===== config.mk =====
export PLATFORM = ihp-sg13g2
export DESIGN_NAME = nios_system_sram_addr_gen_flat
export DESIGN_NICKNAME = d
export VERILOG_FILES = /design/src/rtl/nios_sram_pkg.sv /design/src/rtl/nios_system_sram_addr_gen_if.sv /design/src/rtl/nios_addr_stepper.sv /design/src/rtl/nios_system_sram_addr_gen.sv /design/src/flat_wrapper.sv
export SDC_FILE = /design/constraint.sdc
export NUM_CORES = 1
export LEC_CHECK = 0
export BUFFER_PORTS_ARGS = -buffer_cell sg13g2_buf_2
export CORE_MARGIN = 20
export CORE_UTILIZATION = 30
export DETAILED_ROUTE_END_ITERATION = 8
export HOLD_SLACK_MARGIN = 0.05
export PLACE_DENSITY = 0.54
export SLEW_MARGIN = 20
export SYNTH_ARGS = -nofsm -noshare
export SYNTH_HDL_FRONTEND = slang
export SYNTH_SLANG_ARGS = --single-unit

===== constraint.sdc =====
create_clock -name clk -period 4.65 [get_ports clk]
set_input_delay 0.93 -clock clk [delete_from_list [all_inputs] [get_ports clk]]
set_output_delay 0.93 -clock clk [all_outputs]
set_load 0.02 [all_outputs]

===== src/rtl/nios_sram_pkg.sv =====
// Shared definitions for the Nios SRAM address generator: register offsets,
// CTRL bit positions and the end-of-range behaviour selector.
package nios_sram_pkg;

    localparam logic [1:0] REG_CUR    = 2'd0;
    localparam logic [1:0] REG_LIMIT  = 2'd1;
    localparam logic [1:0] REG_STRIDE = 2'd2;
    localparam logic [1:0] REG_CTRL   = 2'd3;

    localparam int CTRL_ENABLE = 0;
    localparam int CTRL_MODE   = 1;
    localparam int CTRL_IRQ_EN = 2;
    localparam int CTRL_FLAG   = 8;

    typedef enum logic {
        MODE_WRAP = 1'b0,
        MODE_STOP = 1'b1
    } mode_e;

endpackage


===== src/rtl/nios_system_sram_addr_gen_if.sv =====
// Avalon-MM slave bus plus the stepping/address/interrupt side signals of the
// SRAM address generator, bundled so CPU-side and SRAM-side wiring travel together.
interface nios_system_sram_addr_gen_if #(
    parameter int ADDR_W = 11
);
    logic [1:0]        address;
    logic              chipselect;
    logic              write_n;
    logic [31:0]       writedata;
    logic [31:0]       readdata;
    logic              advance;
    logic [ADDR_W-1:0] out_port;
    logic              irq;

    modport master (
        output address, chipselect, write_n, writedata, advance,
        input  readdata, out_port, irq
    );

    modport slave (
        input  address, chipselect, write_n, writedata, advance,
        output readdata, out_port, irq
    );
endinterface


===== src/rtl/nios_addr_stepper.sv =====
// Holds the current and base address and performs one stride step per request,
// detecting overrun of the limit on a widened sum so nothing wraps silently.
module nios_addr_stepper
    import nios_sram_pkg::*;
#(
    parameter int ADDR_W   = 11,
    parameter int STRIDE_W = 8
) (
    input  logic                clk,
    input  logic                reset,
    input  logic                i_load,
    input  logic [ADDR_W-1:0]   i_load_val,
    input  logic                i_step,
    input  logic [STRIDE_W-1:0] i_stride,
    input  logic [ADDR_W-1:0]   i_limit,
    input  mode_e               i_mode,
    output logic [ADDR_W-1:0]   o_cur,
    output logic                o_overflow
);

    // One extra bit beyond the wider operand keeps the carry visible to the compare.
    localparam int SUM_W = ((ADDR_W > STRIDE_W) ? ADDR_W : STRIDE_W) + 1;

    logic [ADDR_W-1:0] r_cur;
    logic [ADDR_W-1:0] r_base;
    logic [SUM_W-1:0]  w_sum;
    logic              w_beyond;

    assign w_sum      = SUM_W'(r_cur) + SUM_W'(i_stride);
    assign w_beyond   = w_sum > SUM_W'(i_limit);
    assign o_overflow = i_step & w_beyond;
    assign o_cur      = r_cur;

    always_ff @(posedge clk or posedge reset) begin
        if (reset) begin
            r_cur  <= '0;
            r_base <= '0;
        end else if (i_load) begin
            r_cur  <= i_load_val;
            r_base <= i_load_val;
        end else if (i_step) begin
            if (!w_beyond) begin
                r_cur <= w_sum[ADDR_W-1:0];
            end else if (i_mode == MODE_WRAP) begin
                r_cur <= r_base;
            end
        end
    end

endmodule


===== src/rtl/nios_system_sram_addr_gen.sv =====
// Avalon-MM programmable SRAM address generator: bus register file and CTRL/flag
// handling here, address arithmetic in nios_addr_stepper.
module nios_system_sram_addr_gen
    import nios_sram_pkg::*;
#(
    parameter int                ADDR_W      = 11,
    parameter int                STRIDE_W    = 8,
    parameter logic [ADDR_W-1:0] RESET_LIMIT = {ADDR_W{1'b1}}
) (
    input  logic                         clk,
    input  logic                         reset,
    nios_system_sram_addr_gen_if.slave   bus
);

    logic [ADDR_W-1:0]   r_limit;
    logic [STRIDE_W-1:0] r_stride;
    logic                r_enable;
    mode_e               r_mode;
    logic                r_irq_en;
    logic                r_flag;

    logic              w_wr;
    logic              w_wr_cur;
    logic              w_wr_ctrl;
    logic              w_step;
    logic              w_overflow;
    logic [ADDR_W-1:0] w_cur;
    logic [31:0]       w_ctrl;
    logic              w_unused_wd;

    assign w_wr        = bus.chipselect & ~bus.write_n;
    assign w_wr_cur    = w_wr && (bus.address == REG_CUR);
    assign w_wr_ctrl   = w_wr && (bus.address == REG_CTRL);
    // Enable is sampled before any CTRL write lands, and a CUR write pre-empts stepping.
    assign w_step      = bus.advance & r_enable & ~w_wr_cur;
    assign w_unused_wd = ^bus.writedata;

    nios_addr_stepper #(
        .ADDR_W   (ADDR_W),
        .STRIDE_W (STRIDE_W)
    ) u_stepper (
        .clk        (clk),
        .reset      (reset),
        .i_load     (w_wr_cur),
        .i_load_val (bus.writedata[ADDR_W-1:0]),
        .i_step     (w_step),
        .i_stride   (r_stride),
        .i_limit    (r_limit),
        .i_mode     (r_mode),
        .o_cur      (w_cur),
        .o_overflow (w_overflow)
    );

    // Hardware overflow is applied last so it beats a same-cycle software clear.
    always_ff @(posedge clk or posedge reset) begin
        if (reset) begin
            r_limit  <= RESET_LIMIT;
            r_stride <= STRIDE_W'(1);
            r_enable <= 1'b0;
            r_mode   <= MODE_WRAP;
            r_irq_en <= 1'b0;
            r_flag   <= 1'b0;
        end else begin
            if (w_wr && bus.address == REG_LIMIT) begin
                r_limit <= bus.writedata[ADDR_W-1:0];
            end
            if (w_wr && bus.address == REG_STRIDE) begin
                r_stride <= bus.writedata[STRIDE_W-1:0];
            end
            if (w_wr_cur) begin
                r_flag <= 1'b0;
            end
            if (w_wr_ctrl) begin
                r_enable <= bus.writedata[CTRL_ENABLE];
                r_mode   <= mode_e'(bus.writedata[CTRL_MODE]);
                r_irq_en <= bus.writedata[CTRL_IRQ_EN];
                if (bus.writedata[CTRL_FLAG]) begin
                    r_flag <= 1'b0;
                end
            end
            if (w_overflow) begin
                r_flag <= 1'b1;
                if (r_mode == MODE_STOP) begin
                    r_enable <= 1'b0;
                end
            end
        end
    end

    always_comb begin
        w_ctrl              = '0;
        w_ctrl[CTRL_ENABLE] = r_enable;
        w_ctrl[CTRL_MODE]   = r_mode;
        w_ctrl[CTRL_IRQ_EN] = r_irq_en;
        w_ctrl[CTRL_FLAG]   = r_flag;
    end

    always_comb begin
        bus.readdata = '0;
        case (bus.address)
            REG_CUR:    bus.readdata = 32'(w_cur);
            REG_LIMIT:  bus.readdata = 32'(r_limit);
            REG_STRIDE: bus.readdata = 32'(r_stride);
            default:    bus.readdata = w_ctrl;
        endcase
    end

    assign bus.out_port = w_cur;
    assign bus.irq      = r_flag & r_irq_en;

endmodule


===== src/flat_wrapper.sv =====
// flat-port wrapper written by rule: the top's interface ports become plain ports
module nios_system_sram_addr_gen_flat import nios_sram_pkg::*;
#(
    parameter int                ADDR_W      = 11,
    parameter int                STRIDE_W    = 8,
    parameter logic [ADDR_W-1:0] RESET_LIMIT = {ADDR_W{1'b1}}
)
  (clk, reset, bus_address, bus_chipselect, bus_write_n, bus_writedata, bus_advance, bus_readdata, bus_out_port, bus_irq);
  nios_system_sram_addr_gen_if #(.ADDR_W(ADDR_W)) bus_i ();
  input  logic clk;
  input  logic reset;
  input wire logic [$bits(bus_i.address)-1:0] bus_address;
  input wire logic [$bits(bus_i.chipselect)-1:0] bus_chipselect;
  input wire logic [$bits(bus_i.write_n)-1:0] bus_write_n;
  input wire logic [$bits(bus_i.writedata)-1:0] bus_writedata;
  input wire logic [$bits(bus_i.advance)-1:0] bus_advance;
  output wire logic [$bits(bus_i.readdata)-1:0] bus_readdata;
  output wire logic [$bits(bus_i.out_port)-1:0] bus_out_port;
  output wire logic [$bits(bus_i.irq)-1:0] bus_irq;
  assign bus_i.address = bus_address;
  assign bus_i.chipselect = bus_chipselect;
  assign bus_i.write_n = bus_write_n;
  assign bus_i.writedata = bus_writedata;
  assign bus_i.advance = bus_advance;
  assign bus_readdata = bus_i.readdata;
  assign bus_out_port = bus_i.out_port;
  assign bus_irq = bus_i.irq;
  nios_system_sram_addr_gen #(.ADDR_W(ADDR_W), .STRIDE_W(STRIDE_W), .RESET_LIMIT(RESET_LIMIT)) u_core (.clk(clk), .reset(reset), .bus(bus_i));
endmodule

==> impl_metrics.tcl, run 1 <==
set metrics [dict create \
    endpoint "u_core.u_stepper.o_cur[9]" \
    max_cap_viol_count 0 \
    relSlewSlack 0.701 \
    rsz0062_at_grt "no" \
    wl_metal2_um 6090 \
    cts-resized-gates 0 \
    htreeDepth 3 \
    cts_buffers 9 \
    post-route-period-util 0.751 \
    setup_violations 0 \
    dr_wl_metal3_um 6450 \
    yosys.area.top_type "dfrbpq_1" \
    max_freq_ghz 0.286 \
    grt_pass1_wl_um 20000 \
    area_delta_synth_final_pct 8.67 \
    clk-insertion-delay-late_ns 0.23 \
    rows 35 \
    core_um2 18200 \
    track_usage 0.0570 \
    wire_per_inst_um 29.7 \
    port_buffers 40 \
    tap-cell-count 0 \
    synth_cell_type_count 34 \
    die_h_um 178 \
    syn_inst 381 \
    yosys-top-cells-area "dfrbpq_1, mux2_1, buf_1" \
    ctsHoldBuffers 0 \
    drive_gt1_frac 0.137 \
    pin_count 83 \
    r2r_cells 11 \
    cts_setup_buffers 0 \
    skew_ns 0.00569 \
    grt_start_max_net_pins 9 \
    arrival_ns 3.59 \
    start_util 0.312 \
    reg2reg_slack_ns 1.16 \
    first_pass_iters 4 \
    overflow 0 \
    clock_sinks 45 \
    cts_buffer_depth 2 \
    timing.rr.end "u_core.u_stepper.o_cur[9]" \
    whs_ns 0.306 \
    crit_required_ns 4.75 \
    hp-class "flip-flop to flip-flop" \
    path_class "flip-flop to flip-flop" \
    layout_min_cycle_time_ns 3.49 \
    avgSynthCellArea_um2 14.9 \
    yosysMostFrequentCell "dfrbpq_1" \
    drt_iter0_markers 96 \
    num_antenna_cells 0 \
    outcome "finished, final reports clean" \
    yosysTopAreaCellShare 0.389 \
    metal4_length_um 399 \
    antenna_found_initial 0 \
    setup_tns_ns 0 \
    cts.clk_slew.worst_paths_ns 0.05 \
    die_w_um 178 \
    tightestPinTransition_ns 0.750 \
    fin_nets 475 \
    slew_violations 0 \
    root_buffer "buf_4" \
    p_per_area_nw_per_um2 268 \
    end_kind "flip-flop" \
    grt_pass1_vias 3003 \
    hold_viol_final 0 \
    syn_area_um2 5670 \
    drv_fanout 0 \
    drc 0 \
    seq_area_frac_synth 0.389 \
    critPathLaunch "u_core.r_stride[0]" \
    vias 2818 \
    critPathLaunchType "flip-flop" \
    wirelength_um 13000 \
    routabilityCongestion 0.532 \
    yosys-top-cells-count "dfrbpq_1, buf_1, nand2_1, nor2_1" \
    ys_seq_elements 45 \
    p_leak_nw 772 \
    vdd_ir_drop_max_mv 3.47 \
    synth_warnings 1 \
    synth_top_flop_cell "dfrbpq_1" \
    die_area_um2 31500 \
    ant_nets 0 \
    place_hpwl_um 10200 \
    cts_tree "done" \
    drt-vias-per-instance 6.45 \
    crit_fanout 8 \
    rr_startpoint "u_core.r_stride[0]" \
]
==> worst max-delay path: stages (launching register included) <==
cell      delay [ns]
dfrbpq_1        0.22
nand2b_2        0.17
a221oi_1        0.43
a221oi_1        0.28
a221oi_1        0.52
xnor2_1         0.26
a22oi_1         0.17
and2_1          0.12
a221oi_1        0.60
buf_2           0.30
mux2_1          0.19
o21ai_1         0.09
==> layer usage <==
| layer | global-route usage | share of wire |
|---|---|---|
| Metal5 | 0 | 0.0031 |
| Metal4 | 0 | 0.031 |
| Metal3 | 0.105 | 0.50 |
| Metal2 | 0.124 | 0.47 |
==> stage by stage <==
stage	setup slack, ns	instance area [um^2]	total power, mW	std cells	utilization
2_1_floorplan	2.14	5820	1.35	401	-
3_3_place_gp	1.19	6020	1.49	425	0.331
3_5_place_dp	1.14	6020	1.50	425	0.331
4_1_cts	1.13	6170	1.66	437	0.339
5_1_grt	0.781	6170	1.77	437	0.339
6_report	1.16	6170	1.65	437	0.339
==> how the worst min path moves through the flow <==
stage                               start  cells after the start  slack [ns]                          to
2_1_floorplan  u_core.u_stepper.r_base[2]                      2        0.28  u_core.u_stepper.r_base[2]
6_report       u_core.u_stepper.r_base[2]                      2        0.31  u_core.u_stepper.r_base[2]
5_1_grt        u_core.u_stepper.r_base[2]                      2        0.33  u_core.u_stepper.r_base[2]
3_5_place_dp            u_core.r_limit[1]                      2        0.30           u_core.r_limit[1]
3_3_place_gp            u_core.r_limit[7]                      2        0.30           u_core.r_limit[7]
4_1_cts                 u_core.r_limit[1]                      2        0.31           u_core.r_limit[1]
==> report_power, final <==
part	internal (mW)	total, mW	switching [mW]
combinational	0.343	0.755	0.412
sequential	0.658	0.736	0.0784
clock	0.0731	0.163	0.0887
total	1.07	1.65	0.579
==> layout by cell type (no fill, tap or decap), types with 9 or more instances in the layout <==
cell and count:
a21oi_1 27, a221oi_1 10, a22oi_1 17, and2_1 11, buf_1 23, buf_2 41, buf_4 9, dfrbpq_1 45
inv_1 28, mux2_1 25, nand2_1 36, nand2b_1 10, nand3_1 9, nand4_1 9, nor2_1 29, o21ai_1 27
tielo 21
==> sequential cells by signal (all words and copies together) (netlist names) <==
signal,count
u_core.r_stride,8
u_core.r_irq_en,1
u_core.r_limit,11
u_core.u_stepper.r_base,11
u_core.r_flag,1
u_core.r_mode,1
u_core.r_enable,1
u_core.u_stepper.o_cur,11
==> final cells by class <==
class                   count  area [um^2]
fillers                  1199        12000
multi-input cells         270         2990
flip-flops and latches     45         2200
repair buffers             64          539
tie cells                  21          152
inverters                  25          136
clock buffers               9          131
clock inverters             3         16.3
==> kinds of logic after synthesis <==
group	synth area share
simple gates	0.210
compound gates	0.160
buf+inv	0.0838
flops	0.389
mux	0.118
xor+xnor	0.0384
other cells	0.00128
(Power assumes the default switching activity.)
==> run 2: changes to the inputs <==
- clock period: 4.65 -> 3.3 ns (I/O delays scaled with it)
==> run 2 against run 1 <==
Effect of this change: highest routed layer unchanged; flip-flop and latch count unchanged; critical path depth unchanged; core utilization up 0.15 points; wire length up 0.20%; sequential power up 41%; clock-buffer cell count unchanged; non-clock buffer count up 4; critical path type unchanged; die area unchanged.
==> impl_metrics.tcl, run 2 (synthesis gave the netlist of run 1 again) <==
set metrics [dict create \
    tap-cell-count 0 \
    cts_setup_buffers 0 \
    skew_ns 0.00633 \
    mostFrequentLayoutCell "dfrbpq_1" \
    rows 35 \
    cts_tree "done" \
    die_w_um 178 \
    power_frac_clock 0.099 \
    port_buffers 40 \
    p_per_area_nw_per_um2 378 \
    die_area_um2 31500 \
    critPathLaunch "u_core.u_stepper.o_cur[0]" \
    slew_violations 0 \
    post-route-period-util 0.903 \
    cts-resized-gates 0 \
    arrival_ns 3.08 \
    antenna_found_initial 0 \
    stdcell_count 441 \
    drt_iter0_markers 117 \
    placement.cell_area_um2 6050 \
    fin_area_um2 6190 \
    netSwitchingPower_mw 0.826 \
    endpoint "u_core.u_stepper.o_cur[8]" \
    first_pass_iters 4 \
    wirelength_um 13000 \
    rsz0062_at_grt "no" \
    reg2reg_slack_ns 0.32 \
    relSlewSlack 0.803 \
    root_buffer "buf_4" \
    place_hpwl_um 10200 \
    clock_sinks 45 \
    hp-class "flip-flop to flip-flop" \
    fin_nets 479 \
    p_leak_nw 769 \
    setup_violations 0 \
    dp.cells 429 \
    grt_pass1_vias 2906 \
    start_util 0.312 \
    rr_startpoint "u_core.u_stepper.o_cur[0]" \
    setup_tns_ns 0 \
    drive_gt1_frac 0.134 \
    tightestPinTransition_ns 0.494 \
    cts_buffers 9 \
    die_h_um 178 \
    htreeDepth 3 \
    layout_common_cells "dfrbpq_1, buf_2, nand2_1" \
    drc 0 \
    core_um2 18200 \
    p_int_mw 1.51 \
    layout_min_cycle_time_ns 2.98 \
    crit_fanout 8 \
    overflow 0 \
    pin_count 83 \
    crit_required_ns 3.40 \
    end_kind "flip-flop" \
    timing.rr.end "u_core.u_stepper.o_cur[8]" \
    p_comb_frac 0.458 \
    hold_viol_final 0 \
    path_class "flip-flop to flip-flop" \
    cts.clk_slew.worst_paths_ns 0.05 \
    vdd_ir_drop_max_mv 10.7 \
    area_delta_synth_final_pct 9.15 \
    dr_wl_metal3_um 6420 \
    critPathLaunchType "flip-flop" \
    wire_per_inst_um 29.5 \
    r2r_cells 11 \
    drt-vias-per-instance 6.45 \
    cts_buffer_depth 2 \
    num_antenna_cells 0 \
    p_sw_frac 0.353 \
    p_seq_frac 0.443 \
    vias 2843 \
    outcome "finished, final reports clean" \
    ctsHoldBuffers 0 \
    max_freq_ghz 0.335 \
    metal4_length_um 478 \
    grt_pass1_wl_um 19800 \
    clk-insertion-delay-late_ns 0.24 \
    drv_fanout 0 \
    ant_nets 0 \
    routabilityCongestion 0.537 \
    track_usage 0.0567 \
    grt_start_max_net_pins 9 \
    wl_metal2_um 6090 \
    max_cap_viol_count 0 \
]
run 2: cell count changes in the layout (fill, tap and decap cells not counted), sizes merged:
cell and change:
buf +4
run 2: final cells by class:
| type | instances | area, um^2 |
|---|---|---|
| Fill cell | 1217 | 12000 |
| Multi-Input combinational cell | 270 | 2990 |
| Sequential cell | 45 | 2200 |
| Timing Repair Buffer | 68 | 566 |
| Tie cell | 21 | 152 |
| Inverter | 25 | 136 |
| Clock buffer | 9 | 131 |
| Clock inverter | 3 | 16.3 |
run 2: power groups by stage:
stage | registers (mW) | logic, mW | clock network [mW]
final | 1.04 | 1.07 | 0.231
after global routing | 1.05 | 1.17 | 0.261
after detailed placement | 1.05 | 1.06 | 0
after global placement | 1.04 | 1.05 | 0
after CTS | 1.04 | 1.07 | 0.239
after floorplan | 1.04 | 0.853 | 0
run 2: worst min path at each step:
stage,slack [ns],from,cells after the start,to
after CTS,0.31,u_core.r_limit[7],2,u_core.r_limit[7]
after floorplan,0.28,u_core.u_stepper.r_base[2],2,u_core.u_stepper.r_base[2]
after global routing,0.33,u_core.u_stepper.r_base[2],2,u_core.u_stepper.r_base[2]
after global placement,0.29,u_core.u_stepper.r_base[2],2,u_core.u_stepper.r_base[2]
after detailed placement,0.30,u_core.r_limit[7],2,u_core.r_limit[7]
final,0.30,u_core.r_limit[7],2,u_core.r_limit[7]
run 2: through the flow:
step | utilization | hold WS [ns] | power (mW) | setup slack, ns
6_report | 0.341 | 0.305 | 2.34 | 0.319
5_1_grt | 0.341 | 0.329 | 2.48 | 0.0565
3_5_place_dp | 0.333 | 0.300 | 2.11 | 0.430
4_1_cts | 0.341 | 0.313 | 2.34 | 0.392
2_1_floorplan | - | 0.277 | 1.90 | 1.06
3_3_place_gp | 0.333 | 0.295 | 2.10 | 0.470
run 2: critical path, cell delays in order, from the launching register on:
cell      delay [ns]
dfrbpq_1        0.27
nand2b_2        0.13
a221oi_1        0.44
a221oi_1        0.26
a221oi_1        0.40
xnor2_1         0.29
a22oi_1         0.17
and2_1          0.12
a221oi_1        0.16
buf_1           0.27
mux2_1          0.23
o21ai_1         0.11
run 2: routing by layer:
layer   part of all wire  global-route usage
Metal5            0.0019                   0
Metal4             0.037                   0
Metal3              0.49               0.101
Metal2              0.47               0.129
==> run 3: changes to the inputs <==
- PLACE_DENSITY: 0.54 -> not set
==> run 3 against run 2 <==
Effect of this change: worst setup slack improved by 0.19 ns; non-clock buffer count did not move; clock power fell by 2%; combinational power barely moved; cell count did not move; clock skew rose by 0.0015 ns; critical endpoint is now u_core.u_stepper.o_cur[5].
==> impl_metrics.tcl, run 3 (synthesis gave the netlist of run 1 again) <==
set metrics [dict create \
    outcome "finished, final reports clean" \
    rows 35 \
    num_antenna_cells 0 \
    first_pass_iters 4 \
    track_usage 0.0547 \
    port_buffers 40 \
    crit_fanout 8 \
    cts.clk_slew.worst_paths_ns 0.05 \
    netSwitchingPower_mw 0.825 \
    wire_per_inst_um 28.9 \
    hp-class "flip-flop to flip-flop" \
    cts_tree "done" \
    drv_fanout 0 \
    timing.rr.end "u_core.u_stepper.o_cur[5]" \
    setup_tns_ns 0 \
    p_comb_frac 0.459 \
    pin_count 83 \
    r2r_cells 11 \
    fin_area_um2 6200 \
    ant_nets 0 \
    post-route-period-util 0.845 \
    arrival_ns 2.89 \
    grt_pass1_wl_um 19300 \
    drt_iter0_markers 174 \
    mostFrequentLayoutCell "dfrbpq_1" \
    drc 0 \
    drive_gt1_frac 0.136 \
    layout_min_cycle_time_ns 2.79 \
    fin_nets 479 \
    grt_start_max_net_pins 9 \
    placement.cell_area_um2 6050 \
    cts-resized-gates 0 \
    skew_ns 0.00787 \
    clock_sinks 45 \
    p_leak_nw 770 \
    hold_viol_final 0 \
    critPathLaunchType "flip-flop" \
    ctsHoldBuffers 0 \
    layout_common_cells "dfrbpq_1, buf_2, nand2_1" \
    die_h_um 178 \
    slowest_stage "a221oi_1" \
    wirelength_um 12700 \
    p_sw_frac 0.353 \
    critPathLaunch "u_core.u_stepper.o_cur[0]" \
    max_cap_viol_count 0 \
    relSlewSlack 0.806 \
    cts_setup_buffers 0 \
    p_seq_frac 0.444 \
    crit_top_cell "a221oi_1" \
    die_w_um 178 \
    rsz0062_at_grt "no" \
    max_freq_ghz 0.359 \
    cp_slowest_stage_delay_ns 0.47 \
    p_int_mw 1.51 \
    overflow 0 \
    endpoint "u_core.u_stepper.o_cur[5]" \
    htreeDepth 3 \
    end_kind "flip-flop" \
    vias 2847 \
    tap-cell-count 0 \
    clk-insertion-delay-late_ns 0.23 \
    start_util 0.312 \
    p_per_area_nw_per_um2 377 \
    tightestPinTransition_ns 0.485 \
    path_cells "nand2b_2, a221oi_1, a221oi_1, a221oi_1, xnor2_1, a22oi_1, and2_1, a221oi_1, buf_1, mux2_2, o21ai_1" \
    cts_buffers 9 \
    root_buffer "buf_4" \
    core_um2 18200 \
    rr_startpoint "u_core.u_stepper.o_cur[0]" \
    cts_buffer_depth 2 \
    hold_depth 2 \
    routabilityCongestion 0.527 \
    drt-vias-per-instance 6.46 \
    area_delta_synth_final_pct 9.27 \
    power_frac_clock 0.097 \
    reg2reg_slack_ns 0.51 \
    die_area_um2 31500 \
    slew_violations 0 \
    vdd_ir_drop_max_mv 4.00 \
    antenna_found_initial 0 \
    crit_required_ns 3.40 \
    setup_violations 0 \
    path_class "flip-flop to flip-flop" \
    place_hpwl_um 10100 \
    grt_pass1_vias 2936 \
]
[run 3: per-stage QoR]
step / utilization / hold WS, ns / std cells / total power [mW] / setup WS [ns]
global route: 0.341 / 0.332 / 441 / 2.48 / 0.300
detailed placement: 0.333 / 0.301 / 429 / 2.11 / 0.553
global placement: 0.333 / 0.296 / 429 / 2.09 / 0.584
finish: 0.341 / 0.315 / 441 / 2.34 / 0.511
floorplan: - / 0.277 / 401 / 1.90 / 1.06
CTS: 0.341 / 0.314 / 441 / 2.34 / 0.529
[run 3: routing by layer]
layer	GRT usage	up-vias	routed length (um)
Metal1	-	1448	-
Metal2	0.125	1332	6220
Metal3	0.0961	67	6160
Metal4	0.00116	0	355
Metal5	0	-	0
[run 3: power groups by stage]
stage	logic (mW)	registers [mW]	clock network (mW)
final	1.08	1.04	0.226
after detailed placement	1.06	1.05	0
after CTS	1.07	1.04	0.233
after global placement	1.04	1.04	0
after global routing	1.17	1.06	0.251
after floorplan	0.853	1.04	0
[run 3: how the worst min path moves through the flow]
stage | startpoint | end
floorplan | u_core.u_stepper.r_base[2] | u_core.u_stepper.r_base[2]
global placement | u_core.r_limit[1] | u_core.r_limit[1]
detailed placement | u_core.r_limit[1] | u_core.r_limit[1]
CTS | u_core.r_limit[1] | u_core.r_limit[1]
global route | u_core.r_limit[1] | u_core.r_limit[1]
finish | u_core.r_limit[1] | u_core.r_limit[1]
[run 3: final cells by class]
cell class                 count  area [um^2]
inverter                      25          136
timing repair buffer          68          573
clock inverter                 3         16.3
clock buffer                   9          131
fill                        1207        12000
sequential                    45         2200
tie                           21          152
multi-input combinational    270         2990
[run 3: critical path, delay by kind of cell, from the launching register on]
kind                      cells  cell delay [ns]
AOI/OAI and AO/OA             6             1.41
DFF                           1             0.27
xor gates and xnor gates      1             0.26
and+or+nand+nor               2             0.25
buffers and inverters         1             0.23
muxes                         1             0.23
